### src/rtl/cmd_dispatcher.sv
// Command dispatcher: parses header/payload words, updates draw registers,
// starts action units and reports errors and completed commands.
module cmd_dispatcher #(
    parameter int unsigned DATA_W      = 32,
    parameter int unsigned MAX_PAYLOAD = 8,
    parameter int unsigned NUM_UNITS   = 4,
    parameter int unsigned TIMEOUT_CYC = 65535
) (
    input  logic                          clk,
    input  logic                          rst_n,
    input  logic                          cmd_valid,
    input  logic [DATA_W-1:0]             cmd_data,
    output logic                          cmd_ready,
    output logic [NUM_UNITS-1:0]          unit_start,
    input  logic [NUM_UNITS-1:0]          unit_done,
    output logic [MAX_PAYLOAD*DATA_W-1:0] param_data,
    output logic [DATA_W-1:0]             color,
    output logic [4*DATA_W-1:0]           viewport,
    output logic                          busy,
    output logic                          err_valid,
    output logic [1:0]                    err_code,
    output logic [15:0]                   cmd_count
);

    localparam int unsigned IDX_W  = $clog2(MAX_PAYLOAD);
    localparam int unsigned WCNT_W = $clog2(TIMEOUT_CYC + 1);

    localparam logic [7:0] OP_NOP   = 8'h00;
    localparam logic [7:0] OP_COLOR = 8'h10;
    localparam logic [7:0] OP_VIEW  = 8'h11;

    localparam logic [1:0] ERR_OPCODE  = 2'd1;
    localparam logic [1:0] ERR_LENGTH  = 2'd2;
    localparam logic [1:0] ERR_TIMEOUT = 2'd3;

    typedef enum logic [2:0] {
        S_IDLE, S_PAYLOAD, S_EXEC, S_WAIT, S_DRAIN
    } state_t;

    state_t                r_state;
    logic [7:0]            r_opcode;
    logic [15:0]           r_len;
    logic [15:0]           r_count;
    logic [WCNT_W-1:0]     r_wait_cnt;
    logic [DATA_W-1:0]     r_buf [MAX_PAYLOAD];
    logic [DATA_W-1:0]     r_color;
    logic [4*DATA_W-1:0]   r_viewport;
    logic [NUM_UNITS-1:0]  r_unit_start;
    logic                  r_err_valid;
    logic [1:0]            r_err_code;
    logic [15:0]           r_cmd_count;

    logic                  w_accept;
    logic [7:0]            w_hdr_op;
    logic [15:0]           w_hdr_len;
    logic                  w_done;

    function automatic logic is_unit(input logic [7:0] op);
        return (op != 8'd0) && (op <= 8'(NUM_UNITS));
    endfunction

    function automatic logic [NUM_UNITS-1:0] start_vec(input logic [7:0] op);
        return is_unit(op) ? (NUM_UNITS'(1) << (op - 8'd1)) : '0;
    endfunction

    assign cmd_ready  = (r_state == S_IDLE) || (r_state == S_PAYLOAD) || (r_state == S_DRAIN);
    assign busy       = (r_state != S_IDLE);
    assign w_accept   = cmd_valid && cmd_ready;
    assign w_hdr_op   = cmd_data[31:24];
    assign w_hdr_len  = cmd_data[15:0];
    // Only the done bit of the unit that this command started matters.
    assign w_done     = |(unit_done & start_vec(r_opcode));

    assign unit_start = r_unit_start;
    assign color      = r_color;
    assign viewport   = r_viewport;
    assign err_valid  = r_err_valid;
    assign err_code   = r_err_code;
    assign cmd_count  = r_cmd_count;

    always_comb begin
        param_data = '0;
        for (int unsigned i = 0; i < MAX_PAYLOAD; i++) begin
            param_data[i*DATA_W +: DATA_W] = r_buf[i];
        end
    end

    // Dispatcher FSM with registered outputs.
    always_ff @(posedge clk or negedge rst_n) begin
        if (!rst_n) begin
            r_state      <= S_IDLE;
            r_opcode     <= '0;
            r_len        <= '0;
            r_count      <= '0;
            r_wait_cnt   <= '0;
            r_color      <= '0;
            r_viewport   <= '0;
            r_unit_start <= '0;
            r_err_valid  <= 1'b0;
            r_err_code   <= '0;
            r_cmd_count  <= '0;
            for (int unsigned i = 0; i < MAX_PAYLOAD; i++) begin
                r_buf[i] <= '0;
            end
        end else begin
            r_unit_start <= '0;
            r_err_valid  <= 1'b0;
            case (r_state)
                S_IDLE: begin
                    if (w_accept) begin
                        r_opcode <= w_hdr_op;
                        r_len    <= w_hdr_len;
                        r_count  <= '0;
                        if (w_hdr_len == 16'd0) begin
                            r_state      <= S_EXEC;
                            r_unit_start <= start_vec(w_hdr_op);
                        end else if (w_hdr_len <= 16'(MAX_PAYLOAD)) begin
                            r_state <= S_PAYLOAD;
                        end else begin
                            r_state <= S_DRAIN;
                        end
                    end
                end
                S_PAYLOAD: begin
                    if (w_accept) begin
                        r_buf[r_count[IDX_W-1:0]] <= cmd_data;
                        r_count <= r_count + 16'd1;
                        if (r_count == r_len - 16'd1) begin
                            r_state      <= S_EXEC;
                            r_unit_start <= start_vec(r_opcode);
                        end
                    end
                end
                S_DRAIN: begin
                    if (w_accept) begin
                        r_count <= r_count + 16'd1;
                        if (r_count == r_len - 16'd1) begin
                            r_state     <= S_IDLE;
                            r_err_valid <= 1'b1;
                            r_err_code  <= ERR_LENGTH;
                        end
                    end
                end
                S_EXEC: begin
                    r_state <= S_IDLE;
                    if (is_unit(r_opcode)) begin
                        r_state    <= S_WAIT;
                        r_wait_cnt <= '0;
                    end else begin
                        case (r_opcode)
                            OP_NOP: r_cmd_count <= r_cmd_count + 16'd1;
                            OP_COLOR: begin
                                if (r_len >= 16'd1) begin
                                    r_color     <= r_buf[0];
                                    r_cmd_count <= r_cmd_count + 16'd1;
                                end else begin
                                    r_err_valid <= 1'b1;
                                    r_err_code  <= ERR_LENGTH;
                                end
                            end
                            OP_VIEW: begin
                                if (r_len >= 16'd4) begin
                                    r_viewport  <= {r_buf[3], r_buf[2], r_buf[1], r_buf[0]};
                                    r_cmd_count <= r_cmd_count + 16'd1;
                                end else begin
                                    r_err_valid <= 1'b1;
                                    r_err_code  <= ERR_LENGTH;
                                end
                            end
                            default: begin
                                r_err_valid <= 1'b1;
                                r_err_code  <= ERR_OPCODE;
                            end
                        endcase
                    end
                end
                S_WAIT: begin
                    if (w_done) begin
                        r_state     <= S_IDLE;
                        r_cmd_count <= r_cmd_count + 16'd1;
                    end else if (r_wait_cnt == WCNT_W'(TIMEOUT_CYC - 1)) begin
                        r_state     <= S_IDLE;
                        r_err_valid <= 1'b1;
                        r_err_code  <= ERR_TIMEOUT;
                    end else begin
                        r_wait_cnt <= r_wait_cnt + WCNT_W'(1);
                    end
                end
                default: r_state <= S_IDLE;
            endcase
        end
    end

endmodule

### config.mk
export PLATFORM = asap7
export DESIGN_NAME = cmd_dispatcher
export DESIGN_NICKNAME = d
export VERILOG_FILES = /design/src/rtl/cmd_dispatcher.sv
export SDC_FILE = /design/constraint.sdc
export NUM_CORES = 1
export LEC_CHECK = 0
export BUFFER_PORTS_ARGS = -buffer_cell BUFx2_ASAP7_75t_R
export CAP_MARGIN = 30
export CELL_PAD_IN_SITES_DETAIL_PLACEMENT = 1
export CELL_PAD_IN_SITES_GLOBAL_PLACEMENT = 2
export CORE_MARGIN = 2
export CORE_UTILIZATION = 35
export CORNER = BC
export DETAILED_ROUTE_END_ITERATION = 10
export GPL_ROUTABILITY_DRIVEN = 0
export PLACE_DENSITY = 0.8
export SLEW_MARGIN = 20
export SYNTH_ARGS = -nofsm -noshare
export SYNTH_HDL_FRONTEND = slang
export SYNTH_SLANG_ARGS = --single-unit
export TNS_END_PERCENT = 100
### constraint.sdc
# times in ps, capacitances in fF
create_clock -name clk -period 470 [get_ports clk]
set_input_delay 47 -clock clk [delete_from_list [all_inputs] [get_ports clk]]
set_output_delay 47 -clock clk [all_outputs]
set_load 0.5 [all_outputs]
After elaboration in Yosys (flattened, before gate mapping)
Cells that the tools add are included.
{"block": "totals", "reg_bits": 498, "inputBits": 39, "output_inout_bits": 441, "wordCells": 142}
{"block": "op_classes", "add_sub_neg": 6, "order_cmp": 7, "eq_ne": 27, "shifts": 2, "mux": 52, "bitwise_logic": 3, "n_reduce_logical": 26}
{"operator": "bitwise mux 256 bit", "count": 1}
{"operator": "two-way mux 16 bit", "count": 9}
{"operator": "demux 32 bit (select 3 bit)", "count": 1}
{"operator": "one-hot mux 16 bit (2 select lines)", "count": 3}
{"operator": "adder 16 x 1 -> 16 bit, second input constant", "count": 3}
{"operator": "one-hot mux 16 bit (3 select lines)", "count": 1}
{"operator": "two-way mux 32 bit", "count": 1}
{"operator": "two-way mux 3 bit", "count": 9}
{"operator": "two-way mux 4 bit", "count": 6}
{"operator": "inequality test 2 bit, second input constant", "count": 10}
{"operator": "== test 16 bit", "count": 1}
{"operator": "== test 16 bit, second input constant", "count": 1}
{"operator": "== test 8 x 5 -> 1 bit, second input constant", "count": 2}
{"operator": ">= comparator 16 x 1 -> 1 bit, second input constant", "count": 1}
{"operator": ">= comparator 16 x 3 -> 1 bit, second input constant", "count": 1}
{"operator": "less-or-equal comparator 16 x 4 -> 1 bit, second input constant", "count": 1}
{"operator": "less-or-equal comparator 8 x 3 -> 1 bit, second input constant", "count": 2}
{"operator": "logical NOT 16 bit", "count": 1}
{"operator": "two-way mux 2 bit", "count": 8}
{"operator": "nonzero test 8 bit", "count": 2}
{"operator": "<< shifter 1 x 8 -> 4 bit, first input constant", "count": 2}
{"operator": "subtractor 16 x 1 -> 16 bit, second input constant", "count": 1}
{"operator": "subtractor 8 x 1 -> 8 bit, second input constant", "count": 2}
{"operator": "inequality test 3 bit, second input constant", "count": 5}
{"operator": "other kinds (28)", "count": 49}

Depth between registers and ports, before layout
Gate-level depths: netlist (run 1).
{"block": "logic_depth", "depth_word": 7, "ltp_mapped": 10, "mapped_depth_nobuf": 7}

Worst setup path after synthesis (run 1)
OpenSTA, ideal clock, no wires.
{"block": "synth_path", "path_kind": "reg2reg", "start": "register r_count[1]", "end": "register r_count[14]", "setup_time_ps": 14.6, "t_arrival_ps": 281.0, "t_required_ps": 455.4, "setup_slack_ps": 174.3, "path_stages_with_launch": 8, "n_path_buf": 0, "synth_period_minus_slack_ps": 295.7, "cell_sequence": "DFFASRHQNx1 OR2x2 OR5x1 OR4x1 OR4x1 OR5x1 XOR2x2 AND2x2"}
{"block": "synth_between", "elab_chain_len": 3}
{"element": "start, declared", "line": "43", "rtl": "logic [15:0] r_count;"}
{"element": "start signal, assigned", "line": "127", "rtl": "r_count <= r_count + 16'd1;"}
{"element": "start signal, assigned", "line": "136", "rtl": "r_count <= r_count + 16'd1;"}
{"element": "adder 16 x 1 -> 16 bit", "line": "127, 136"}
{"element": "two-way mux 16 bit", "line": "125, 135"}
{"element": "one-hot mux 16 bit (2 select lines)", "line": "108", "rtl": "case (r_state)"}
Every way passes these cells. The select of a mux whose other input is x is not followed.
A chain may end at the register's enable or synchronous reset.

Worst setup path in the final report (run 1)
{"block": "layout_path", "start": "register r_opcode[6]", "end": "register r_viewport[94] (netlist: viewport[94])"}
{"block": "layout_between", "elab_chain_len": 4, "word_cells_on_any_way": 6, "cone_classes": "order compare: 1; eq/ne: 1; bitwise: 1; reduce/logical: 3"}
{"element": "start, declared", "line": "41", "rtl": "logic [7:0] r_opcode;"}
{"element": "start signal, assigned", "line": "111", "rtl": "r_opcode <= w_hdr_op;"}
{"element": "less-or-equal comparator 8 x 3 -> 1 bit / nonzero test 8 bit (equally long branches)", "line": "59", "rtl": "return (op != 8'd0) && (op <= 8'(NUM_UNITS));"}
{"element": "logical AND 1 bit", "line": "59"}
{"element": "NOT 1 bit (no line)"}
{"element": "AND reduction 4 bit (no line) (*)"}
{"element": "end signal, assigned", "line": "163", "rtl": "r_viewport <= {r_buf[3], r_buf[2], r_buf[1], r_buf[0]};"}
{"element": "end, declared", "line": "47", "rtl": "logic [4*DATA_W-1:0] r_viewport;"}
Mark *: on every way between the ends. The rest lies on a longest branch, timed or not.

==> results of run 1 <==
-- sequential cells by signal, summed over array words and instances, names as in the netlist --
| register | cells |
|---|---|
| r_wait_cnt | 16 |
| viewport | 128 |
| unit_start | 4 |
| err_valid | 1 |
| color | 32 |
| r_state | 3 |
| param_data | 256 |
| r_count | 16 |
| r_opcode | 8 |
| r_len | 16 |
| err_code | 2 |
| cmd_count | 16 |
-- final cells by class --
cell class	instances	area, sq um
multi-input cells	1186	114
flip-flops and latches	498	189
inverters	465	20.3
well taps	283	8.25
tie cells	498	21.8
fillers	5938	535
clock buffers	36	10.3
repair buffers	536	40.5
clock inverters	15	1.60
-- kinds of logic after synthesis --
| logic type | Yosys count | share of synthesized area, % |
|---|---|---|
| AO/OA/AOI/OAI | 685 | 19.4 |
| XOR/XNOR | 42 | 2.02 |
| buffers and inverters | 618 | 9.45 |
| flip-flops | 498 | 56.5 |
| other | 1 | 0.0131 |
| AND/OR/NAND/NOR | 459 | 12.6 |
-- where the power goes --
part | internal, mW | switching, mW | total [mW]
Clock | 0.647 | 0.605 | 1.25
Combinational | 0.0365 | 0.113 | 0.149
Sequential | 1.18 | 0.00845 | 1.18
Total | 1.86 | 0.727 | 2.59
-- placed cells by master, fill, tap and decap left out, types with 15 or more instances in the layout --
cell type,synthesis,routed
OR5x1,15,15
OA21x2,211,211
AO21x1,430,430
OAI21x1,18,18
INVx1,465,465
OR4x1,17,17
AND2x2,20,20
TIEHIx1,1,498
OR3x1,31,30
NAND2x1,48,47
XNOR2x2,31,31
AND3x1,31,24
DFFASRHQNx1,498,498
NOR2x1,258,256
BUFx2,152,509
BUFx16f,0,27
-- per-layer routing --
layer	routed length, um	track usage, %	up-vias
M1	-	-	8543
M2	3790	21.9	14184
M3	4840	19.5	1481
M4	1080	3.37	314
M5	395	2.07	2
M6	0	0	0
M7	0	0	-
-- synth_stat cells, types with 3 or more instances --
master,number,area (sq um)
AND5x1,8,0.933
AND4x1,13,1.33
AOI21x1,5,0.583
OA211x2,7,0.816
OR5x1,15,1.75
NAND2x1,48,4.20
AO32x1,3,0.350
XNOR2x2,31,4.97
OAI21x1,18,2.10
OR4x1,17,1.74
DFFASRHQNx1,498,189
AOI22x1,3,0.437
BUFx2,152,11.1
OR3x1,31,2.71
AND3x1,31,2.71
NOR2x1,258,22.6
AOI211x1,3,0.525
NOR3x1,6,0.962
INVx1,465,20.3
AND2x2,20,1.75
AO21x1,430,37.6
NAND3x1,3,0.481
OA21x2,211,21.5
OR2x2,8,0.700
XOR2x2,11,1.76
-- final timing paths --
path,startpoint,endpoint
min in group asynchronous,rst_n,param_data[3]
max,r_opcode[6],viewport[94]
max in group asynchronous,rst_n,param_data[210]
min,cmd_data[3],r_len[3]
max reg2reg,r_opcode[6],viewport[94]
min reg2reg,param_data[47],viewport[47]
==> impl_results.md, run 1 <==
* Worst-path maximum fanout at 98
* Initial Utilization at a little over a third
* Worst path buffer plus inverter count at 1
* Total wire length at 10100 um
* Tot GR Track Use at under 10%
* Critical path class: register to register
* Register area share after synthesis at ~57%
* Largest net degree at the start of global routing at between 90 and 100
* Run status: completed
* Post-synth cell types at 32
* WL per Instance at about 2.9 um
* CTS clock-pin slew for the worst setup and hold paths at 18 ps
* Main flop type after synthesis: DFFASRHQNx1
* Final worst slack at approximately 120 ps
* Pre-CTS setup slack at between 100 and 150 ps
* WHS at around 5.6 ps
* # DRC at 0
* Clock Latency Late Sink at approximately 80 ps
* Initial drt markers at 585
* Core Region at 941 sq um
* H-tree levels at 1
* Via/cell ratio at between 6 and 7
* Async set or reset register ratio after synthesis at 100%
* Slew @ Worst Pin at approximately 260 ps
* Post-CTS Hold Buffers at 31
* Power Density at ~6400 nW/um^2
* Worst Skew at 8.83 ps
* Peak Freq at just under 3 GHz
* Tmin final at between 300 and 400 ps
* Crit path launch type: register
* IO Pins at 480
* Placed inst area at about 390 sq um
* Flop-to-flop setup slack at 123 ps
* Slew Viols, Final at 0
* Final Hold Violating Endpoints at 0
* Synth Instances at roughly 2300
* Share of cells above drive strength 1 at 27.5%
* Vias in the first global route at around 23000
* Hold crit path type: primary input to register
* Die Wd at about 35 um
* Max VDD drop at ~3.3 mV
* Worst reg2reg path depth at 7
* Fin crit share at approximately 74%
* Post-CTS Setup Bufs at 0
* WP depth at 7
* Synthesis-to-finish area growth at 21.4%
* Max Root-Sink Buffers at 3
* IO buf count at between 400 and 500
* Avg Inst Size Synth at 0.145 sq um
* Setup tns final at 0 ps
* Crit. End Element: register
* Non-filler cells, final at 3517
* Nets at 3252
* Cell chain of the critical path: AND4x1 > NAND2x1 > NOR2x1 > NOR2x2 > BUFx6f > AO21x1 > OA21x2
* Synth Register Bits at between 400 and 500
* Global-route wire length before repair at 14700 um
* CP Data Arrival Time at between 400 and 500 ps
* Slowest stage cell on the critical path: DFFASRHQNx1
* CTS root buf: BUFx8
* Dpl cells at around 3400
* Fin area at about 410 sq um
* Hold depth at 2
* DRT antenna net count at 0
* Number of synthesis warnings at 1
* Delay of the slowest critical-path stage at ~53 ps
* CTS buffer count at 28
* Total die area at 1220 sq um
* Max Cap Violations at 0
* LEAKAGE at about 230 nW
* DP HPWL at roughly 7400 um
* Vias at 24524
* Die height at about 35 um
* Slew Limit Headroom at slightly below 20%
* RSZ-0062 raised after global routing: no
* Total power at around 2.6 mW
* DRT Pass-1 Iters at 4
* Final setup fails at 0
* Fin util at 43.1%
* CTS tree: built
* CTS sink count at approximately 500
* Top Family by Delay on Critical Path: simple AND/OR/NAND/NOR gates
* Area of the mapped netlist at between 300 and 400 sq um
* Critical path required time at roughly 530 ps
* Post-cts resize count at 0
* Row cnt at around 110
* ANT cells at 0
* GRT overflow at 0
Power figures use the tool's default switching activity.
==> inputs of run 2 (changes only) <==
Settings changed: CORE_UTILIZATION 35 to 34, PLACE_DENSITY 0.8 to 0.81.
Clock period 470 ps to 280 ps, I/O delays scaled along.
==> impl_results.md, run 2 (synthesis results as in run 1) <==
* Worst-path maximum fanout at 50 (was 98)
* Hold crit path type: primary input to register (unchanged)
* Via/cell ratio at 6.99 (was 6.97)
* GRT overflow at 0 (unchanged)
* DP HPWL at 7730 um (was 7370 um)
* Die height at 35.3 um (was 34.9 um)
* Max reg flops at 256 (unchanged)
* Slew @ Worst Pin at 163 ps (was 256 ps)
* Global-route wire length before repair at 15400 um (was 14700 um)
* CP Data Arrival Time at 352 ps (was 406 ps)
* Total wire length at 10700 um (was 10100 um)
* Critical R2R Capture: viewport[7] (was viewport[94])
* Area of the multi-input gates at 115 sq um (was 114 sq um)
* Max Cap Violations at 0 (unchanged)
* CTS clock-pin slew for the worst setup and hold paths at 18 ps (about the same)
* Initial drt markers at 784 (was 585)
* Vias at 25594 (was 24524)
* CP Launch Point: r_len[4] (was r_opcode[6])
* Setup tns final at -6.15 ps (was 0 ps)
* M3 wire length at 5120 um (was 4840 um)
* Crit path launch type: register (unchanged)
* Share of cells above drive strength 1 at 30.7% (was 27.5%)
* Hold Path Origin: cmd_data[27] (was cmd_data[3])
* Power Density at 10400 nW/um^2 (was 6380 nW/um^2)
* Total power at 4.34 mW (was 2.59 mW)
* Commonest non-fill, non-tap cell in the layout: BUFx2 (unchanged)
* LEAKAGE at 245 nW (was 231 nW)
* CTS sink count at 498 (unchanged)
* Clock Latency Late Sink at 80 ps (was 79 ps)
* Initial Utilization at 34.4% (was 35.5%)
* Critical path class: register to register (unchanged)
* R2r startpoint: r_len[4] (was r_opcode[6])
* Seq. cell area at 189 sq um (unchanged)
* CTS root buf: BUFx8 (unchanged)
* Core Region at 971 sq um (was 941 sq um)
* Slew Limit Headroom at 49.2% (was 19.9%)
* Synthesis-to-finish area growth at 25.3% (was 21.4%)
* Final setup fails at 5 (was 0)
* CTS tree: built (unchanged)
* DRT Pass-1 Iters at 4 (unchanged)
* Hold depth at 5 (was 2)
* Most frequent cells in the layout: BUFx2, DFFASRHQNx1, TIEHIx1, INVx1, AO21x1 (unchanged)
* RSZ-0062 raised after global routing: yes (was no)
* Worst Skew at 10.9 ps (was 8.83 ps)
* WL per Instance at 2.93 um (was 2.87 um)
* Wire length on M2 at 3960 um (was 3790 um)
* Final worst slack at -2.78 ps (was 123 ps)
* CTS buffer count at 27 (was 28)
* Run status: complete, but fails checks (was completed)
* Worst reg2reg path depth at 7 (unchanged)
* Tmin final at 283 ps (was 347 ps)
* Slew Viols, Final at 0 (unchanged)
* Worst hold endpoint: unit_start[1] (was r_len[3])
* Total die area at 1250 sq um (was 1220 sq um)
* Max VDD drop at 5.14 mV (was 3.34 mV)
* Failing checks: setup timing
* Die Wd at 35.3 um (was 34.9 um)
* Critical path required time at 350 ps (was 529 ps)
* FILL cells at 6172 (was 5938)
* Final Hold Violating Endpoints at 0 (unchanged)
* ANT cells at 0 (unchanged)
* Max Used Layer: M5
* Max Root-Sink Buffers at 3 (unchanged)
* Row cnt at 115 (was 113)
* WL M4 at 1230 um (was 1080 um)
* H-tree levels at 1 (unchanged)
* Largest net degree at the start of global routing at 91 (was 99)
* IO buf count at 479 (unchanged)
* Fin crit share at 101% (was 73.8%)
* DRT antenna net count at 0 (unchanged)
* Nets at 3393 (was 3252)
* Flop-to-flop setup slack at -3 ps (was 123 ps)
* # DRC at 0 (unchanged)
* IO Pins at 480 (unchanged)
* Vias in the first global route at 23318 (was 22530)
* Peak Freq at 3.54 GHz (was 2.88 GHz)
* Crit. End Element: register (unchanged)
* Tot GR Track Use at 9.87% (was 9.59%)
[run 2: area by class of cell]
cell class,count,area share [%]
Clock buffer,40,2.52
Multi-Input combinational cell,1187,27.4
Timing Repair Buffer,677,12.7
Clock inverter,8,0.240
Tap cell,288,2.01
Sequential cell,498,45.1
Tie cell,498,5.20
Inverter,465,4.86
[run 2: metal layers]
layer / vias up / track usage (%)
M1: 8825 / -
M2: 14780 / 22.7
M3: 1661 / 19.8
M4: 328 / 3.46
M5: 0 / 2.44
M6: 0 / 0
M7: - / 0
[run 2: worst max-delay path by stage]
stage	endpoint	slack, ps	depth (start not counted)
3_3_place_gp	r_state[1]	9	8
5_1_grt	r_state[1]	-4	8
2_1_floorplan	r_count[14]	0.08	8
4_1_cts	r_state[1]	5	8
3_5_place_dp	r_state[1]	10	8
6_report	viewport[7]	-3	7
[run 2: repair_timing]
action / CTS / global route
setup buffers: 0 / 6
endpoints found under the hold margin: 383 / 0
cloned: 0 / 1
setup endpoints to repair: 1 / 76
pin swaps: 0 / 9
hold buffers: 92 / 0
[run 2: worst max-delay path: stages, from the launching register on]
cell         delay (ps)
DFFASRHQNx1          50
AND4x2               36
AND4x2               33
BUFx6f               16
NOR2x2               16
BUFx6f               22
AO21x1               36
OA21x2               13
[run 2: through the flow]
| stage | util [%] | instances | cell area [sq um] | setup slack [ps] | hold WS [ps] |
|---|---|---|---|---|---|
| 2_1_floorplan | - | 2800 | 356 | 0.0764 | 11.1 |
| 3_3_place_gp | 41.1 | 3514 | 399 | 8.60 | 46.9 |
| 3_5_place_dp | 41.1 | 3514 | 399 | 9.58 | 41.5 |
| 4_1_cts | 43.0 | 3654 | 417 | 5.43 | 0.0538 |
| 5_1_grt | 43.1 | 3661 | 419 | -3.81 | 1.16 |
| 6_report | 43.1 | 3661 | 419 | -2.78 | 2.28 |
[run 2: power breakdown]
part	total (mW)	switching, mW	internal, mW	leakage, nW
clock	2.06	0.980	1.08	11.0
combinational	0.288	0.203	0.0842	175
sequential	1.98	0.0137	1.97	58.7
==> inputs of run 3 (changes only) <==
Settings changed: SKIP_LAST_GASP set to 1.
==> impl_results.md, run 3 (synthesis results as in run 1) <==
* Clock Latency Late Sink at 80 ps (about the same)
* Row cnt at 115 (unchanged)
* Pre-CTS setup slack at 9.58 ps (unchanged)
* CTS tree: built (unchanged)
* Max VDD drop at 5.14 mV (unchanged)
* WL M4 at 1230 um (about the same)
* Nets at 3393 (unchanged)
* DRT antenna net count at 0 (unchanged)
* Vias at 25588 (was 25594)
* WHS at 2.28 ps (unchanged)
* Tmin final at 284 ps (was 283 ps)
* Cell chain of the critical path: AND4x2 > AND4x2 > BUFx3 > NOR2x2 > BUFx6f > AO21x1 > OA21x2 (was AND4x2 > AND4x2 > BUFx6f > NOR2x2 > BUFx6f > AO21x1 > OA21x2)
* Flop-to-flop setup slack at -4 ps (was -3 ps)
* Worst-path maximum fanout at 50 (unchanged)
* H-tree levels at 1 (unchanged)
* Largest net degree at the start of global routing at 91 (unchanged)
* Worst hold endpoint: unit_start[1] (unchanged)
* Share of cells above drive strength 1 at 30.7% (unchanged)
* Max Cap Violations at 0 (unchanged)
* Hold depth at 5 (unchanged)
* Total power at 4.34 mW (unchanged)
* Critical R2R Capture: viewport[7] (unchanged)
* Commonest non-fill, non-tap cell in the layout: BUFx2 (unchanged)
* # DRC at 0 (unchanged)
* Critical path required time at 350 ps (about the same)
* Core Region at 971 sq um (unchanged)
* Crit path launch type: register (unchanged)
* Synthesis-to-finish area growth at 25.3% (about the same)
* ANT cells at 0 (unchanged)
* Hold Path Origin: cmd_data[27] (unchanged)
* DRT Pass-1 Iters at 4 (unchanged)
* Slew Limit Headroom at 49.2% (unchanged)
* R2r startpoint: r_len[4] (unchanged)
* Worst Skew at 10.9 ps (unchanged)
* Most frequent cell on the critical path: AND4x2
* CTS clock-pin slew for the worst setup and hold paths at 18 ps (about the same)
* CTS sink count at 498 (unchanged)
* Worst reg2reg path depth at 7 (unchanged)
* Run status: complete, but fails checks (unchanged)
* Tot GR Track Use at 9.87% (unchanged)
* Global-route wire length before repair at 15400 um (unchanged)
* Slew Viols, Final at 0 (unchanged)
* Total wire length at 10700 um (about the same)
* Slew @ Worst Pin at 163 ps (unchanged)
* Crit. End Element: register (unchanged)
* RSZ-0062 raised after global routing: yes (unchanged)
* Fin crit share at 102% (was 101%)
* Final worst slack at -4.27 ps (was -2.78 ps)
* Critical path class: register to register (unchanged)
* IO buf count at 479 (unchanged)
* Most frequent cells in the layout: BUFx2, DFFASRHQNx1, TIEHIx1, INVx1, AO21x1 (unchanged)
* Die Wd at 35.3 um (unchanged)
* Max reg flops at 256 (unchanged)
* Slowest stage cell on the critical path: DFFASRHQNx1 (unchanged)
* Power Density at 10400 nW/um^2 (about the same)
* Vias in the first global route at 23318 (unchanged)
* CTS root buf: BUFx8 (unchanged)
* LEAKAGE at 244 nW (was 245 nW)
* M3 wire length at 5120 um (unchanged)
* WL per Instance at 2.94 um (was 2.93 um)
* GRT overflow at 0 (unchanged)
* Max Root-Sink Buffers at 3 (unchanged)
* Total die area at 1250 sq um (unchanged)
* DP HPWL at 7730 um (unchanged)
* CP Data Arrival Time at 354 ps (was 352 ps)
* Wire length on M2 at 3960 um (unchanged)
* CTS buffer count at 27 (unchanged)
* IO Pins at 480 (unchanged)
* Delay of the slowest critical-path stage at 50 ps (about the same)
* Via/cell ratio at 6.99 (about the same)
* Final setup fails at 9 (was 5)
* Hold crit path type: primary input to register (unchanged)
* Die height at 35.3 um (unchanged)
* Initial Utilization at 34.4% (unchanged)
* Initial drt markers at 784 (unchanged)
* Final Hold Violating Endpoints at 0 (unchanged)
* Peak Freq at 3.52 GHz (was 3.54 GHz)
* Failing checks: setup timing (unchanged)
-- run 3: how the worst max path moves through the flow --
stage | start | end | slack [ps] | cells after the start
2_1_floorplan | r_state[1] | r_count[14] | 0.08 | 8
3_3_place_gp | r_len[5] | r_state[1] | 9 | 8
3_5_place_dp | r_len[6] | r_state[1] | 10 | 8
4_1_cts | r_len[4] | r_state[1] | 5 | 8
5_1_grt | r_len[4] | r_state[1] | -4 | 8
6_report | r_len[4] | viewport[7] | -4 | 7
-- run 3: final cells by class --
| class | instances | area, sq um |
|---|---|---|
| Fill cell | 6173 | 552 |
| Sequential cell | 498 | 189 |
| Multi-Input combinational cell | 1187 | 115 |
| Timing Repair Buffer | 677 | 53.1 |
| Tie cell | 498 | 21.8 |
| Inverter | 465 | 20.3 |
| Clock buffer | 40 | 10.5 |
| Tap cell | 288 | 8.40 |
| Clock inverter | 8 | 1.01 |
-- run 3: repair_timing --
action,in CTS,in global routing
hold buffers,92,0
setup endpoints to repair,1,76
hold endpoints to repair,383,0
gates cloned,0,1
setup buffers,0,6
pin swaps,0,9
-- run 3: critical path, delay by kind of cell (launching register included) --
family / cells / cell delay (ps)
AND/OR/NAND/NOR: 3 / 85
AO/OA/AOI/OAI: 2 / 49
flip-flops: 1 / 50
buffers and inverters: 2 / 40
-- run 3: per-stage QoR --
| step | cell area [sq um] | util, % | instances | TNS [ps] |
|---|---|---|---|---|
| after floorplan | 356 | - | 2800 | 0 |
| after global placement | 399 | 41.1 | 3514 | 0 |
| after detailed placement | 399 | 41.1 | 3514 | 0 |
| after CTS | 417 | 43.0 | 3654 | 0 |
| after global routing | 418 | 43.1 | 3661 | -21.0 |
| final | 418 | 43.1 | 3661 | -15.8 |
-- run 3: routing by layer --
metal	track usage [%]	part of all wire, %
M7	0	0
M6	0	0
M3	19.8	48
M5	2.44	4.1
M4	3.46	11
M2	22.7	37
-- run 3: where the power goes --
| group | internal [mW] | switching (mW) |
|---|---|---|
| clock | 1.08 | 0.980 |
| sequential | 1.97 | 0.0137 |
| combinational | 0.0842 | 0.203 |
